`src/rtl/sipo7_pkg.sv`:
```
// Shared types and defaults for the sipo7 deserializer slice.
package sipo7_pkg;

    typedef enum logic [1:0] {
        IDLE   = 2'd0,
        SHIFT  = 2'd1,
        PARITY = 2'd2,
        HOLD   = 2'd3
    } state_t;

    localparam int SIPO7_DEFAULT_WIDTH = 7;

endpackage

```
`src/rtl/sipo_bit_counter.sv`:
```
// Frame bit counter: counts accepted data bits and flags a full word.
module sipo_bit_counter
    import sipo7_pkg::*;
#(
    parameter int WIDTH = SIPO7_DEFAULT_WIDTH,
    parameter int CW    = $clog2(WIDTH + 1)
) (
    input  logic          clk,
    input  logic          reset,
    input  logic          clear,
    input  logic          inc,
    output logic [CW-1:0] count,
    output logic          done
);

    always_ff @(posedge clk) begin
        if (reset) begin
            count <= '0;
        end else if (clear) begin
            count <= '0;
        end else if (inc) begin
            count <= count + CW'(1);
        end
    end

    assign done = (count == CW'(WIDTH));

endmodule

```
`src/rtl/sipo7_deser.sv`:
```
// Framed serial-in/parallel-out deserializer with valid/ready output hold.
// Optional even-parity check enabled by defining SIPO7_PARITY_CHECK_EN.
module sipo7_deser
    import sipo7_pkg::*;
#(
    parameter int WIDTH     = SIPO7_DEFAULT_WIDTH,
    parameter bit LSB_FIRST = 1'b1
) (
    input  logic             clk,
    input  logic             reset,
    input  logic             start,
    input  logic             bit_in,
    input  logic             bit_valid,
    output logic [WIDTH-1:0] word_out,
    output logic             word_valid,
    input  logic             word_ready,
    output logic             busy,
    output logic             overrun,
    output logic             parity_err
);

    localparam int CW = $clog2(WIDTH + 1);

    state_t           state;
    logic [WIDTH-1:0] sr;
    logic [WIDTH-1:0] sr_next;
    logic [CW-1:0]    count;
    logic             done;
    logic             accept;
    logic             take_bit;
    logic             last_bit;
    logic             cnt_clr;

    function automatic logic [WIDTH-1:0] shift_in(input logic [WIDTH-1:0] cur, input logic b);
        if (LSB_FIRST) begin
            return {b, cur[WIDTH-1:1]};
        end else begin
            return {cur[WIDTH-2:0], b};
        end
    endfunction

    assign accept   = word_valid && word_ready;
    // start wins over a same-cycle bit; done guards against counting past a full word
    assign take_bit = (state == SHIFT) && bit_valid && !start && !done;
    assign last_bit = take_bit && (count == CW'(WIDTH - 1));
    assign cnt_clr  = start && ((state != HOLD) || accept);
    assign sr_next  = shift_in(sr, bit_in);

    sipo_bit_counter #(
        .WIDTH (WIDTH),
        .CW    (CW)
    ) u_bit_counter (
        .clk   (clk),
        .reset (reset),
        .clear (cnt_clr),
        .inc   (take_bit),
        .count (count),
        .done  (done)
    );

    always_ff @(posedge clk) begin
        if (cnt_clr) begin
            sr <= '0;
        end else if (take_bit) begin
            sr <= sr_next;
        end
    end

    always_ff @(posedge clk) begin
        if (reset) begin
            state      <= IDLE;
            word_out   <= '0;
            word_valid <= 1'b0;
            busy       <= 1'b0;
            overrun    <= 1'b0;
`ifdef SIPO7_PARITY_CHECK_EN
            parity_err <= 1'b0;
`endif
        end else begin
            case (state)
                IDLE: begin
                    if (start) begin
                        state <= SHIFT;
                        busy  <= 1'b1;
                    end
                end
                SHIFT: begin
                    if (!start && last_bit) begin
`ifdef SIPO7_PARITY_CHECK_EN
                        state <= PARITY;
`else
                        state      <= HOLD;
                        busy       <= 1'b0;
                        word_valid <= 1'b1;
                        word_out   <= sr_next;
`endif
                    end
                end
`ifdef SIPO7_PARITY_CHECK_EN
                PARITY: begin
                    if (start) begin
                        state <= SHIFT;
                    end else if (bit_valid) begin
                        state      <= HOLD;
                        busy       <= 1'b0;
                        word_valid <= 1'b1;
                        word_out   <= sr;
                        parity_err <= ^{sr, bit_in};
                    end
                end
`endif
                HOLD: begin
                    if (bit_valid) begin
                        overrun <= 1'b1;
                    end
                    if (word_ready) begin
                        word_valid <= 1'b0;
`ifdef SIPO7_PARITY_CHECK_EN
                        parity_err <= 1'b0;
`endif
                        if (start) begin
                            state <= SHIFT;
                            busy  <= 1'b1;
                        end else begin
                            state <= IDLE;
                        end
                    end
                end
                default: begin
                    state      <= IDLE;
                    busy       <= 1'b0;
                    word_valid <= 1'b0;
                end
            endcase
        end
    end

`ifndef SIPO7_PARITY_CHECK_EN
    assign parity_err = 1'b0;
`endif

endmodule
```
`config.mk`:
```
export PLATFORM = ihp-sg13g2
export DESIGN_NAME = sipo7_deser
export DESIGN_NICKNAME = d
export VERILOG_FILES = /design/src/rtl/sipo7_pkg.sv /design/src/rtl/sipo_bit_counter.sv /design/src/rtl/sipo7_deser.sv
export SDC_FILE = /design/constraint.sdc
export NUM_CORES = 1
export LEC_CHECK = 0
export BUFFER_PORTS_ARGS = -buffer_cell sg13g2_buf_2
export CORE_UTILIZATION = 51
export CTS_BUF_LIST = sg13g2_buf_16
export DETAILED_ROUTE_END_ITERATION = 12
export PLACE_DENSITY = 0.77
export SLEW_MARGIN = 10
export SYNTH_ARGS = -nofsm -noshare
export SYNTH_HDL_FRONTEND = slang
export SYNTH_HIERARCHICAL = 1
export SYNTH_SLANG_ARGS = --single-unit
export TNS_END_PERCENT = 5
```
`constraint.sdc`:
```
create_clock -name clk -period 1.1 [get_ports clk]
set_input_delay 0 -clock clk [delete_from_list [all_inputs] [get_ports clk]]
set_output_delay 0 -clock clk [all_outputs]
set_load 0.005 [all_outputs]
```
After elaboration in Yosys (flattened, before gate mapping)
Index checks and enable logic that the tools add are counted.

storage, ports and cells
  output and inout port bits = 11
  register bits = 22
  logic and storage cells = 46
  input bits = 6

cells by class
  bitwise logic cells = 1
  equality and inequality tests = 8
  reduce and logical (&&, ||, !) cells = 17
  add/subtract/negate cells = 1
  muxes and demuxes = 12

operators with widths
  operator                                               count
  logical AND 1 bit                                      7
  == test 3 bit, second input constant                   2
  two-way mux 1 bit                                      6
  two-way mux 2 bit                                      3
  inequality test 2 bit, second input constant           3
  one-hot mux 1 bit (3 select lines)                     2
  one-hot mux 2 bit (3 select lines)                     1
  AND reduction 2 bit                                    3
  AND reduction 3 bit                                    2
  adder 3 x 1 -> 3 bit, second input constant            1
  == test 2 x 1 -> 1 bit, second input constant          1
  == test 2 bit, second input constant                   1
  zero test 1 bit                                        2
  zero test 2 bit                                        1
  inequality test 2 x 1 -> 1 bit, second input constant  1
  OR reduction 2 bit                                     1
  logical OR 1 bit                                       1
  NOT 1 bit                                              1

Logic depth before layout (Yosys ltp)
Gate-level depths: netlist of the first run.

  depth after elaboration = 8
  mapped depth = 7
  depth with buffers taken out = 6

Cells and area by module
The synthesis of the first run kept the hierarchy.

modules (own cells, without submodules)
  module            cells an instance  area an instance (um2)  instances  sequential area each (um2)
  sipo7_deser       105                1760.0                  1          881.8
  sipo_bit_counter  13                 261.3                   1          147.0

Least setup slack after synthesis of the first run
Ideal clock, no wire load.

  kind = register -> register
  from = register u_bit_counter.count[0]
  to = register u_bit_counter.count[2]
  setup slack = -0.051 ns
  buffers on the path = 1
  data required time = 0.969 ns
  data arrival time = 1.020 ns
  cell stages (with the launch flop) = 8
  setup time = 0.131 ns
  cells stage by stage = dfrbpq_1 and3_1 or2_1 buf_1 nor3_1 nand3_1 xor2_1 nor3_2

on the way
  cells in the longest elaborated chain, start to end = 3

RTL lines
  what                    RTL line                text
  from (decl)             sipo_bit_counter.sv:12  output logic [CW-1:0] count,
  from (signal assigned)  sipo_bit_counter.sv:22  count <= count + CW'(1);
  == test 3 bit           sipo_bit_counter.sv:26  assign done = (count == CW'(WIDTH));
  named net done          sipo7_deser.sv:28       logic done;
  zero test 1 bit         sipo7_deser.sv:44       assign take_bit = (state == SHIFT) && bit_valid && !start && !done;
  logical AND 1 bit       sipo7_deser.sv:44
  named net take_bit      sipo7_deser.sv:30       logic take_bit;

The timed path passes the listed nets, and every way through them passes these cells.
A chain may end at the register's enable or synchronous reset.

Worst setup path after layout of the first run
Same ends and word-level chain as after synthesis.

==> flow_summary.toml, run 1 <==
[outcome]
status = "finished clean"

[clock_tree]
hold_buffers = 0
clk_pin_slew_ns = 0.02
clk_latency_ns = 0.13
cts_tree = "done"
numCtsBuffers = 5
clockRootBuffer = "buf_16"
clk_path_buf_depth = 2
cts_max_level = 2
cts.sinks = 21

[finish]
areaGrowthSynthToFinish_pct = 28.01
most-common-layout-cells = "21 x tiehi, 20 x dfrbpq_1, 17 x nor2b_1"
final_common_cell = "tiehi"
regArea_mm2 = 0.001031
layout.nets = 173
post-route-cell-area_mm2 = 0.002587
fill_cells = 178
final_cells = 168
multi_input_area_um2 = 889.1
num_antenna_cells = 0
layout-drive-gt1-share_pct = 15.48

[logic_synthesis]
ys.warnings.count = 4
synth_cells = 118
ys_seq_elements = 21
synth_area_per_cell_um2 = 17.13
ys_seq_area_share_pct = 50.90
netlist_area_mm2 = 0.002021
ys_types = 29

[routing]
drc = 0
vias = 940
wirelength_um = 3268
routed_via_density = 5.595
metal4_length_um = 120
drt-metal2-wl_um = 1874
ant_nets = 0
drt_iter0_drc = 131
firstDrtPassIters = 4
post_drt_wl_per_cell_um = 19.45
wl_metal3_um = 1273

[power_and_ir_drop]
power.internal_mw = 1.753
powerDensity_mw_per_mm2 = 795.7
seq_power_share_pct = 51.4
p_leak_nw = 90.94
max-vdd-ir-drop_uv = 5254
power.switching_mw = 0.3059
power_frac_clock_pct = 44.4
p_total_mw = 2.059
swShare_pct = 14.86
p_comb_share_pct = 4.3

[floorplan]
die_area_mm2 = 0.009595
rows = 16
tap_cells = 0
coreArea_mm2 = 0.003774
die-width_um = 97.96
die_y_um = 97.96
start_util_pct = 53.56
top_level_ports = 17

[hold_path]
hold_path.class = "in -> reg"
min_from = "bit_valid"

[timing]
hold_viol = 0
post-route-period-util_pct = 94.29
slew_viol_final = 0
fin_skew_ns = 0.001204
drv_fanout = 0
tightest_slew_ns = 0.2352
setup_violations = 0
fmax_mhz = 964.2
slew-limit-headroom_pct = 90.62
period_minus_slack_ns = 1.037

[worst_setup_path]
crit_path_start = "u_bit_counter/count[0]"
crit_chain = "and3_1 > or2_1 > nor3_2 > nand3_1 > xor2_1 > nor3_2"
cp_max_fo = 5
end_kind = "flop"
r2r-start = "u_bit_counter/count[0]"
timing.critical_path.arrival_ns = 1.04
slowest_delay_ns = 0.21
slowest_stage = "dfrbpq_1"
critPathRequiredTime_ns = 1.11
critPathKind = "reg -> reg"
worstSetupStartpointType = "flop"
crit_top_cell = "nor3_2"

[global_routing]
grt_pass1_wl_um = 5428
antenna_found_initial = 0
grt_max_degree = 9
grt_pass1_vias = 899
overflow = 0
grt_use_total_pct = 5.360

[place]
place_hpwl_um = 2495
gp_congestion = 0.4514
io_buffer_count = 15
placed_area_mm2 = 0.002322
place_inst = 158

[run]
maxCapViolCount = 0
stage by stage:
stage                     setup TNS, ns  setup slack [ns]  hold WS (ns)  utilization (%)
after floorplan                       0           0.03102       0.05633                -
after global placement                0            0.1039        0.2260            61.54
after detailed placement              0           0.03306        0.2272            61.54
after CTS                             0           0.01424       0.08358            67.98
after global routing          -0.005538         -0.005538        0.1097            68.56
final                                 0           0.06282       0.08478            68.56
metal layers:
layer | share of wire (%) | GRT usage (%)
Metal5 | 0 | 0
Metal4 | 3.7 | 0
Metal3 | 39 | 7.151
Metal2 | 57 | 15.40
kinds of logic after synthesis:
family,after synthesis,share of synthesized area [%]
compound gates,15,7.451
xor+xnor,3,2.154
buf+inv,11,4.668
flops,21,50.90
mux,7,6.284
other cells,3,1.077
simple gates,58,27.47
sequential cells by signal (all words and copies together), names as in the netlist:
name	count
word_valid	1
busy	1
u_bit_counter/count	3
sr	6
word_out	7
overrun	1
state	2
critical path: cells and delay by family (launching register included):
family	cells	cell delay [ns]
DFF	1	0.21
and+or+nand+nor	5	0.57
xor gates and xnor gates	1	0.13
final cells by class:
class	count	share of cell area, %
sequential	21	39.83
multi-input combinational	83	34.36
timing repair buffer	29	9.187
clock buffer	5	8.766
tie	22	6.171
inverter	5	1.052
clock inverter	3	0.6311
cell usage after synthesis:
| library cell | n | area share (%) |
|---|---|---|
| a21o_1 | 1 | 0.63 |
| a21oi_1 | 10 | 4.5 |
| a221oi_1 | 2 | 1.4 |
| and2_1 | 4 | 1.8 |
| and3_1 | 1 | 0.63 |
| and4_1 | 1 | 0.72 |
| buf_1 | 4 | 1.4 |
| buf_4 | 1 | 0.72 |
| buf_8 | 1 | 1.2 |
| dfrbpq_1 | 21 | 51 |
| inv_1 | 5 | 1.3 |
| mux2_1 | 7 | 6.3 |
| nand2_1 | 3 | 1.1 |
| nand2b_1 | 3 | 1.3 |
| nand3_1 | 1 | 0.45 |
| nand4_1 | 2 | 1.1 |
| nor2_1 | 7 | 2.5 |
| nor2_2 | 1 | 0.54 |
| nor2b_1 | 17 | 7.6 |
| nor2b_2 | 1 | 0.63 |
| nor3_1 | 3 | 1.3 |
| nor3_2 | 1 | 0.81 |
| nor4_1 | 12 | 6.5 |
| o21ai_1 | 2 | 0.90 |
| or2_1 | 1 | 0.45 |
| tiehi | 2 | 0.72 |
| tielo | 1 | 0.36 |
| xnor2_1 | 1 | 0.72 |
| xor2_1 | 2 | 1.4 |
power by group through the flow:
stage	Combinational, mW	Clock [mW]	Sequential (mW)
3_3_place_gp	0.0806	0	1.06
3_5_place_dp	0.0838	0	1.06
5_1_grt	0.0996	0.957	1.06
2_1_floorplan	0.0572	0	1.06
4_1_cts	0.0846	0.927	1.06
6_report	0.0875	0.913	1.06
path summary, 6_finish.rpt:
kind	endpoint	slack (ns)	cells past startpoint
max	u_bit_counter/count[2]	0.06	6
min	state[1]	0.08	3
max reg2reg	u_bit_counter/count[2]	0.06	6
min reg2reg	overrun	0.28	2
timing repair:
action / 4_1_cts / 5_1_grt
resized for setup: 0 / 2
setup endpoints to repair: 0 / 2
setup buffers: 0 / 2
hold endpoints to repair: 0 / 0
Power figures use the tool's default switching activity.
==> run 2, diff against run 1 <==
--- a/config.mk
+++ b/config.mk
@@ -9,7 +9,7 @@
 export CORE_UTILIZATION = 51
 export CTS_BUF_LIST = sg13g2_buf_16
 export DETAILED_ROUTE_END_ITERATION = 12
-export PLACE_DENSITY = 0.77
+export PLACE_DENSITY = 0.86
 export SLEW_MARGIN = 10
 export SYNTH_ARGS = -nofsm -noshare
 export SYNTH_HDL_FRONTEND = slang
==> run 2 against run 1 <==
  * Combinational power shrank 4.5%
  * Non-clock buffer count shrank 4
  * Largest power group unchanged
  * Count of clock-buffer cells in the layout is the same
  * Total power shrank 0.34%
  * Global-route usage shrank 0.067 points
  * Die area is the same
  * Routed wire length shrank 1.9%
  * Clock power is essentially flat
==> flow_summary.toml, run 2 (synthesized netlist as in run 1, its figures left out) <==
[timing]
post-route-period-util_pct = 93.40
tightest_slew_ns = 0.3040
tns_ns = 0
hold_viol = 0
fin_skew_ns = 0.001438
rsz0062_at_grt = "true"
slew-limit-headroom_pct = 87.88
slew_viol_final = 0
setup_ws_ns = 0.07257
holdWs_ns = 0.05986
drv_fanout = 0
fmax_mhz = 973.3
period_minus_slack_ns = 1.027
setup_violations = 0

[worst_setup_path]
slowest_stage = "dfrbpq_1"
crit_path_start = "u_bit_counter/count[0]"
timing.critical_path.arrival_ns = 1.03
crit_chain = "and3_1 > or2_1 > nor3_2 > nand3_1 > xor2_1 > nor3_2"
slowest_delay_ns = 0.21
path_buf_inv = 0
path_depth = 6
critPathRequiredTime_ns = 1.10
end_kind = "flop"
critPathTopFamily = "simple AND/OR/NAND/NOR gates"
crit_top_cell = "nor3_2"
cp_max_fo = 5
worstSetupStartpointType = "flop"
r2r-start = "u_bit_counter/count[0]"
critPathKind = "reg -> reg"
r2r_cells = 6

[power_and_ir_drop]
powerDensity_mw_per_mm2 = 804.2
max-vdd-ir-drop_uv = 4732
p_leak_nw = 96.24
p_total_mw = 2.052

[routing]
post_drt_wl_per_cell_um = 19.55
routed_via_density = 5.543
vias = 909
firstDrtPassIters = 4
metal4_length_um = 74
drc = 0
drt_iter0_drc = 63
ant_nets = 0
wirelength_um = 3207
highest_layer = "Metal4"
wl_metal3_um = 1272
drt-metal2-wl_um = 1861

[finish]
reg.largest.list = "word_out (7), sr (6), u_bit_counter/count (3)"
layout-drive-gt1-share_pct = 14.63
areaGrowthSynthToFinish_pct = 26.21
fill_cells = 163
largest_reg_flops = 7
regMostFlops = "word_out"
most-common-layout-cells = "21 x dfrbpq_1, 21 x tiehi, 17 x nor2b_1"
post-route-util_pct = 67.60
post-route-cell-area_mm2 = 0.002551
layout.nets = 169
final_cells = 164
num_antenna_cells = 0

[floorplan]
die_y_um = 97.96
coreArea_mm2 = 0.003774
tap_cells = 0
die-width_um = 97.96
die_area_mm2 = 0.009595
start_util_pct = 53.56
rows = 16
top_level_ports = 17

[global_routing]
antenna_found_initial = 0
overflow = 0
grt_pass1_wl_um = 5472
grt_pass1_vias = 914
grt_use_total_pct = 5.293
grt_max_degree = 9

[clock_tree]
clk_latency_ns = 0.13
clockRootBuffer = "buf_16"
clk_pin_slew_ns = 0.02
cts.sinks = 21
cts_tree = "done"
clk_path_buf_depth = 2
post-cts-setup-buffers = 0
numCtsBuffers = 5
cts_max_level = 2

[hold_path]
min_from = "reset"
whs_path_depth = 2
hold_path.class = "in -> reg"

[run]
maxCapViolCount = 0

[place]
place_hpwl_um = 2407
placed_area_mm2 = 0.002308
post-place-ws_ns = 0.08289
place_inst = 156
io_buffer_count = 15
gp_congestion = 0.4396

[outcome]
status = "finished clean"
==> run 2: path summary, 6_finish.rpt <==
path	end	slack, ns
min	state[0]	0.06
min reg2reg	overrun	0.28
max	u_bit_counter/count[2]	0.07
max reg2reg	u_bit_counter/count[2]	0.07
==> run 2: final cells by class <==
type	instances	area [um2]	share of cell area, %
sequential	21	1029	40.33
multi-input combinational	83	883.6	34.64
clock buffer	5	226.8	8.890
timing repair buffer	25	208.7	8.179
tie	22	159.7	6.259
inverter	5	27.22	1.067
clock inverter	3	16.33	0.6401
==> run 2: where the power goes <==
part,internal [mW],switching (mW)
clock network,0.669,0.241
logic,0.0307,0.0529
registers,1.05,0.00755
total,1.75,0.301
==> run 2: routing by layer <==
layer	up-vias	GRT usage (%)
Metal3	15	7.618
Metal1	497	-
Metal5	-	0
Metal4	0	0
Metal2	397	14.46
==> run 2: what timing repair did <==
action,4_1_cts,5_1_grt
hold buffers,0,0
endpoints found under the setup margin,0,2
resized for setup,0,0
==> run 3, diff against run 2 <==
--- a/config.mk
+++ b/config.mk
@@ -9,7 +9,8 @@
 export CORE_UTILIZATION = 51
 export CTS_BUF_LIST = sg13g2_buf_16
 export DETAILED_ROUTE_END_ITERATION = 12
-export PLACE_DENSITY = 0.86
+export PLACE_DENSITY = 0.83
+export REMOVE_ABC_BUFFERS = 1
 export SLEW_MARGIN = 10
 export SYNTH_ARGS = -nofsm -noshare
 export SYNTH_HDL_FRONTEND = slang
==> run 3 against run 2 <==
  * Critical path depth fell by 2
  * Setup slack better by 0.021 ns
  * Global-route usage is 0.078 points higher
  * Sequential power about the same
  * Clock skew down 0.0010 ns
  * Largest cell class unchanged
  * Highest routed layer unchanged
  * Critical endpoint is now word_out[3]
  * Cell count increased by 1.8%
  * Largest power group unchanged
==> flow_summary.toml, run 3 (synthesized netlist as in run 1, its figures left out) <==
[worst_setup_path]
crit_chain = "and3_1 > nor2_2 > and4_1 > mux2_1"
timing.critical_path.arrival_ns = 1.02
worstSetupStartpointType = "flop"
end_kind = "flop"
path_depth = 4
cp-endpoint = "word_out[3]"
critPathRequiredTime_ns = 1.11
slowest_stage = "and4_1"
r2r_cells = 4
r2r-start = "u_bit_counter/count[0]"
rr_endpoint = "word_out[3]"
r2r_slack_ns = 0.09
slowest_delay_ns = 0.29
cp_max_fo = 7
critPathKind = "reg -> reg"
crit_path_start = "u_bit_counter/count[0]"
critPathTopFamily = "simple AND/OR/NAND/NOR gates"
path_buf_inv = 0

[finish]
layout-drive-gt1-share_pct = 14.97
final_cells = 167
post-route-util_pct = 68.32
most-common-layout-cells = "21 x dfrbpq_1, 21 x tiehi, 17 x nor2b_1"
areaGrowthSynthToFinish_pct = 27.56
post-route-cell-area_mm2 = 0.002578
regMostFlops = "word_out"
largest_reg_flops = 7
layout.nets = 172
num_antenna_cells = 0
reg.largest.list = "word_out (7), sr (6), u_bit_counter/count (3)"

[timing]
fmax_mhz = 993.5
slew-limit-headroom_pct = 91.31
setup_violations = 0
tns_ns = 0
hold_viol = 0
tightest_slew_ns = 0.2178
drv_fanout = 0
setup_ws_ns = 0.09349
fin_skew_ns = 0.0004063
post-route-period-util_pct = 91.50
slew_viol_final = 0
rsz0062_at_grt = "false"
holdWs_ns = 0.09298
period_minus_slack_ns = 1.007

[routing]
drt-metal2-wl_um = 1899
wirelength_um = 3233
post_drt_wl_per_cell_um = 19.36
wl_metal3_um = 1296
firstDrtPassIters = 4
ant_nets = 0
vias = 904
drt_iter0_drc = 65
drc = 0
metal4_length_um = 37
routed_via_density = 5.413

[global_routing]
grt_use_total_pct = 5.371
grt_pass1_wl_um = 5544
overflow = 0
grt_max_degree = 9
grt_pass1_vias = 931
antenna_found_initial = 0

[clock_tree]
clk_pin_slew_ns = 0.02
cts_tree = "done"
clockRootBuffer = "buf_16"
clk_latency_ns = 0.13
clk_path_buf_depth = 2
cts.sinks = 21
post-cts-setup-buffers = 0
cts_max_level = 2
numCtsBuffers = 5

[power_and_ir_drop]
power.switching_mw = 0.3066
p_comb_share_pct = 4.2
power_frac_clock_pct = 44.4
power.internal_mw = 1.752
swShare_pct = 14.89
p_total_mw = 2.058
powerDensity_mw_per_mm2 = 798.3
p_leak_nw = 89.18
max-vdd-ir-drop_uv = 5067
seq_power_share_pct = 51.4

[hold_path]
hold_path.class = "in -> reg"
whs_path_depth = 3

[place]
io_buffer_count = 15
post-place-ws_ns = 0.05011
placed_area_mm2 = 0.002322
place_inst = 159
gp_congestion = 0.4672
place_hpwl_um = 2474

[outcome]
status = "finished clean"

[floorplan]
start_util_pct = 53.56
tap_cells = 0
die_y_um = 97.96
rows = 16
coreArea_mm2 = 0.003774
die_area_mm2 = 0.009595
die-width_um = 97.96
top_level_ports = 17

[run]
maxCapViolCount = 0
==> run 3: per-layer routing <==
metal   GRT usage [%]  vias to the layer above  share of wire (%)
Metal5              0                        -                  0
Metal4              0                        0                1.1
Metal3          7.579                       16                 40
Metal2          14.88                      385                 59
Metal1              -                      503                  -
==> run 3: final cells by class <==
| class | count | area (um2) |
|---|---|---|
| Clock inverter | 3 | 16.33 |
| Fill cell | 184 | 1196 |
| Sequential cell | 21 | 1029 |
| Multi-Input combinational cell | 83 | 889.1 |
| Tie cell | 22 | 159.7 |
| Timing Repair Buffer | 28 | 230.4 |
| Clock buffer | 5 | 226.8 |
| Inverter | 5 | 27.22 |
==> run 3: worst register-to-register path: stages, from the launching register on <==
cell	delay (ns)
dfrbpq_1	0.20
and3_1	0.12
nor2_2	0.06
and4_1	0.29
mux2_1	0.22
==> run 3: worst min path at each step <==
stage          slack [ns]       start          to
5_1_grt              0.11  word_ready    state[1]
3_5_place_dp         0.22  word_ready    state[1]
3_3_place_gp         0.22  word_ready    state[1]
2_1_floorplan        0.05       reset  word_valid
4_1_cts              0.09  word_ready    state[1]
6_report             0.09       start    state[0]
==> run 3: power by group through the flow <==
| stage | Combinational, mW | Sequential [mW] | Clock [mW] |
|---|---|---|---|
| floorplan | 0.0467 | 1.06 | 0 |
| global placement | 0.0793 | 1.06 | 0 |
| detailed placement | 0.0820 | 1.06 | 0 |
| CTS | 0.0828 | 1.06 | 0.938 |
| global route | 0.0985 | 1.06 | 0.959 |
| finish | 0.0858 | 1.06 | 0.915 |
==> run 3: timing repair <==
action                     4_1_cts  5_1_grt
setup endpoints to repair        0        3
gates resized for setup          0        2
hold buffers                     0        0
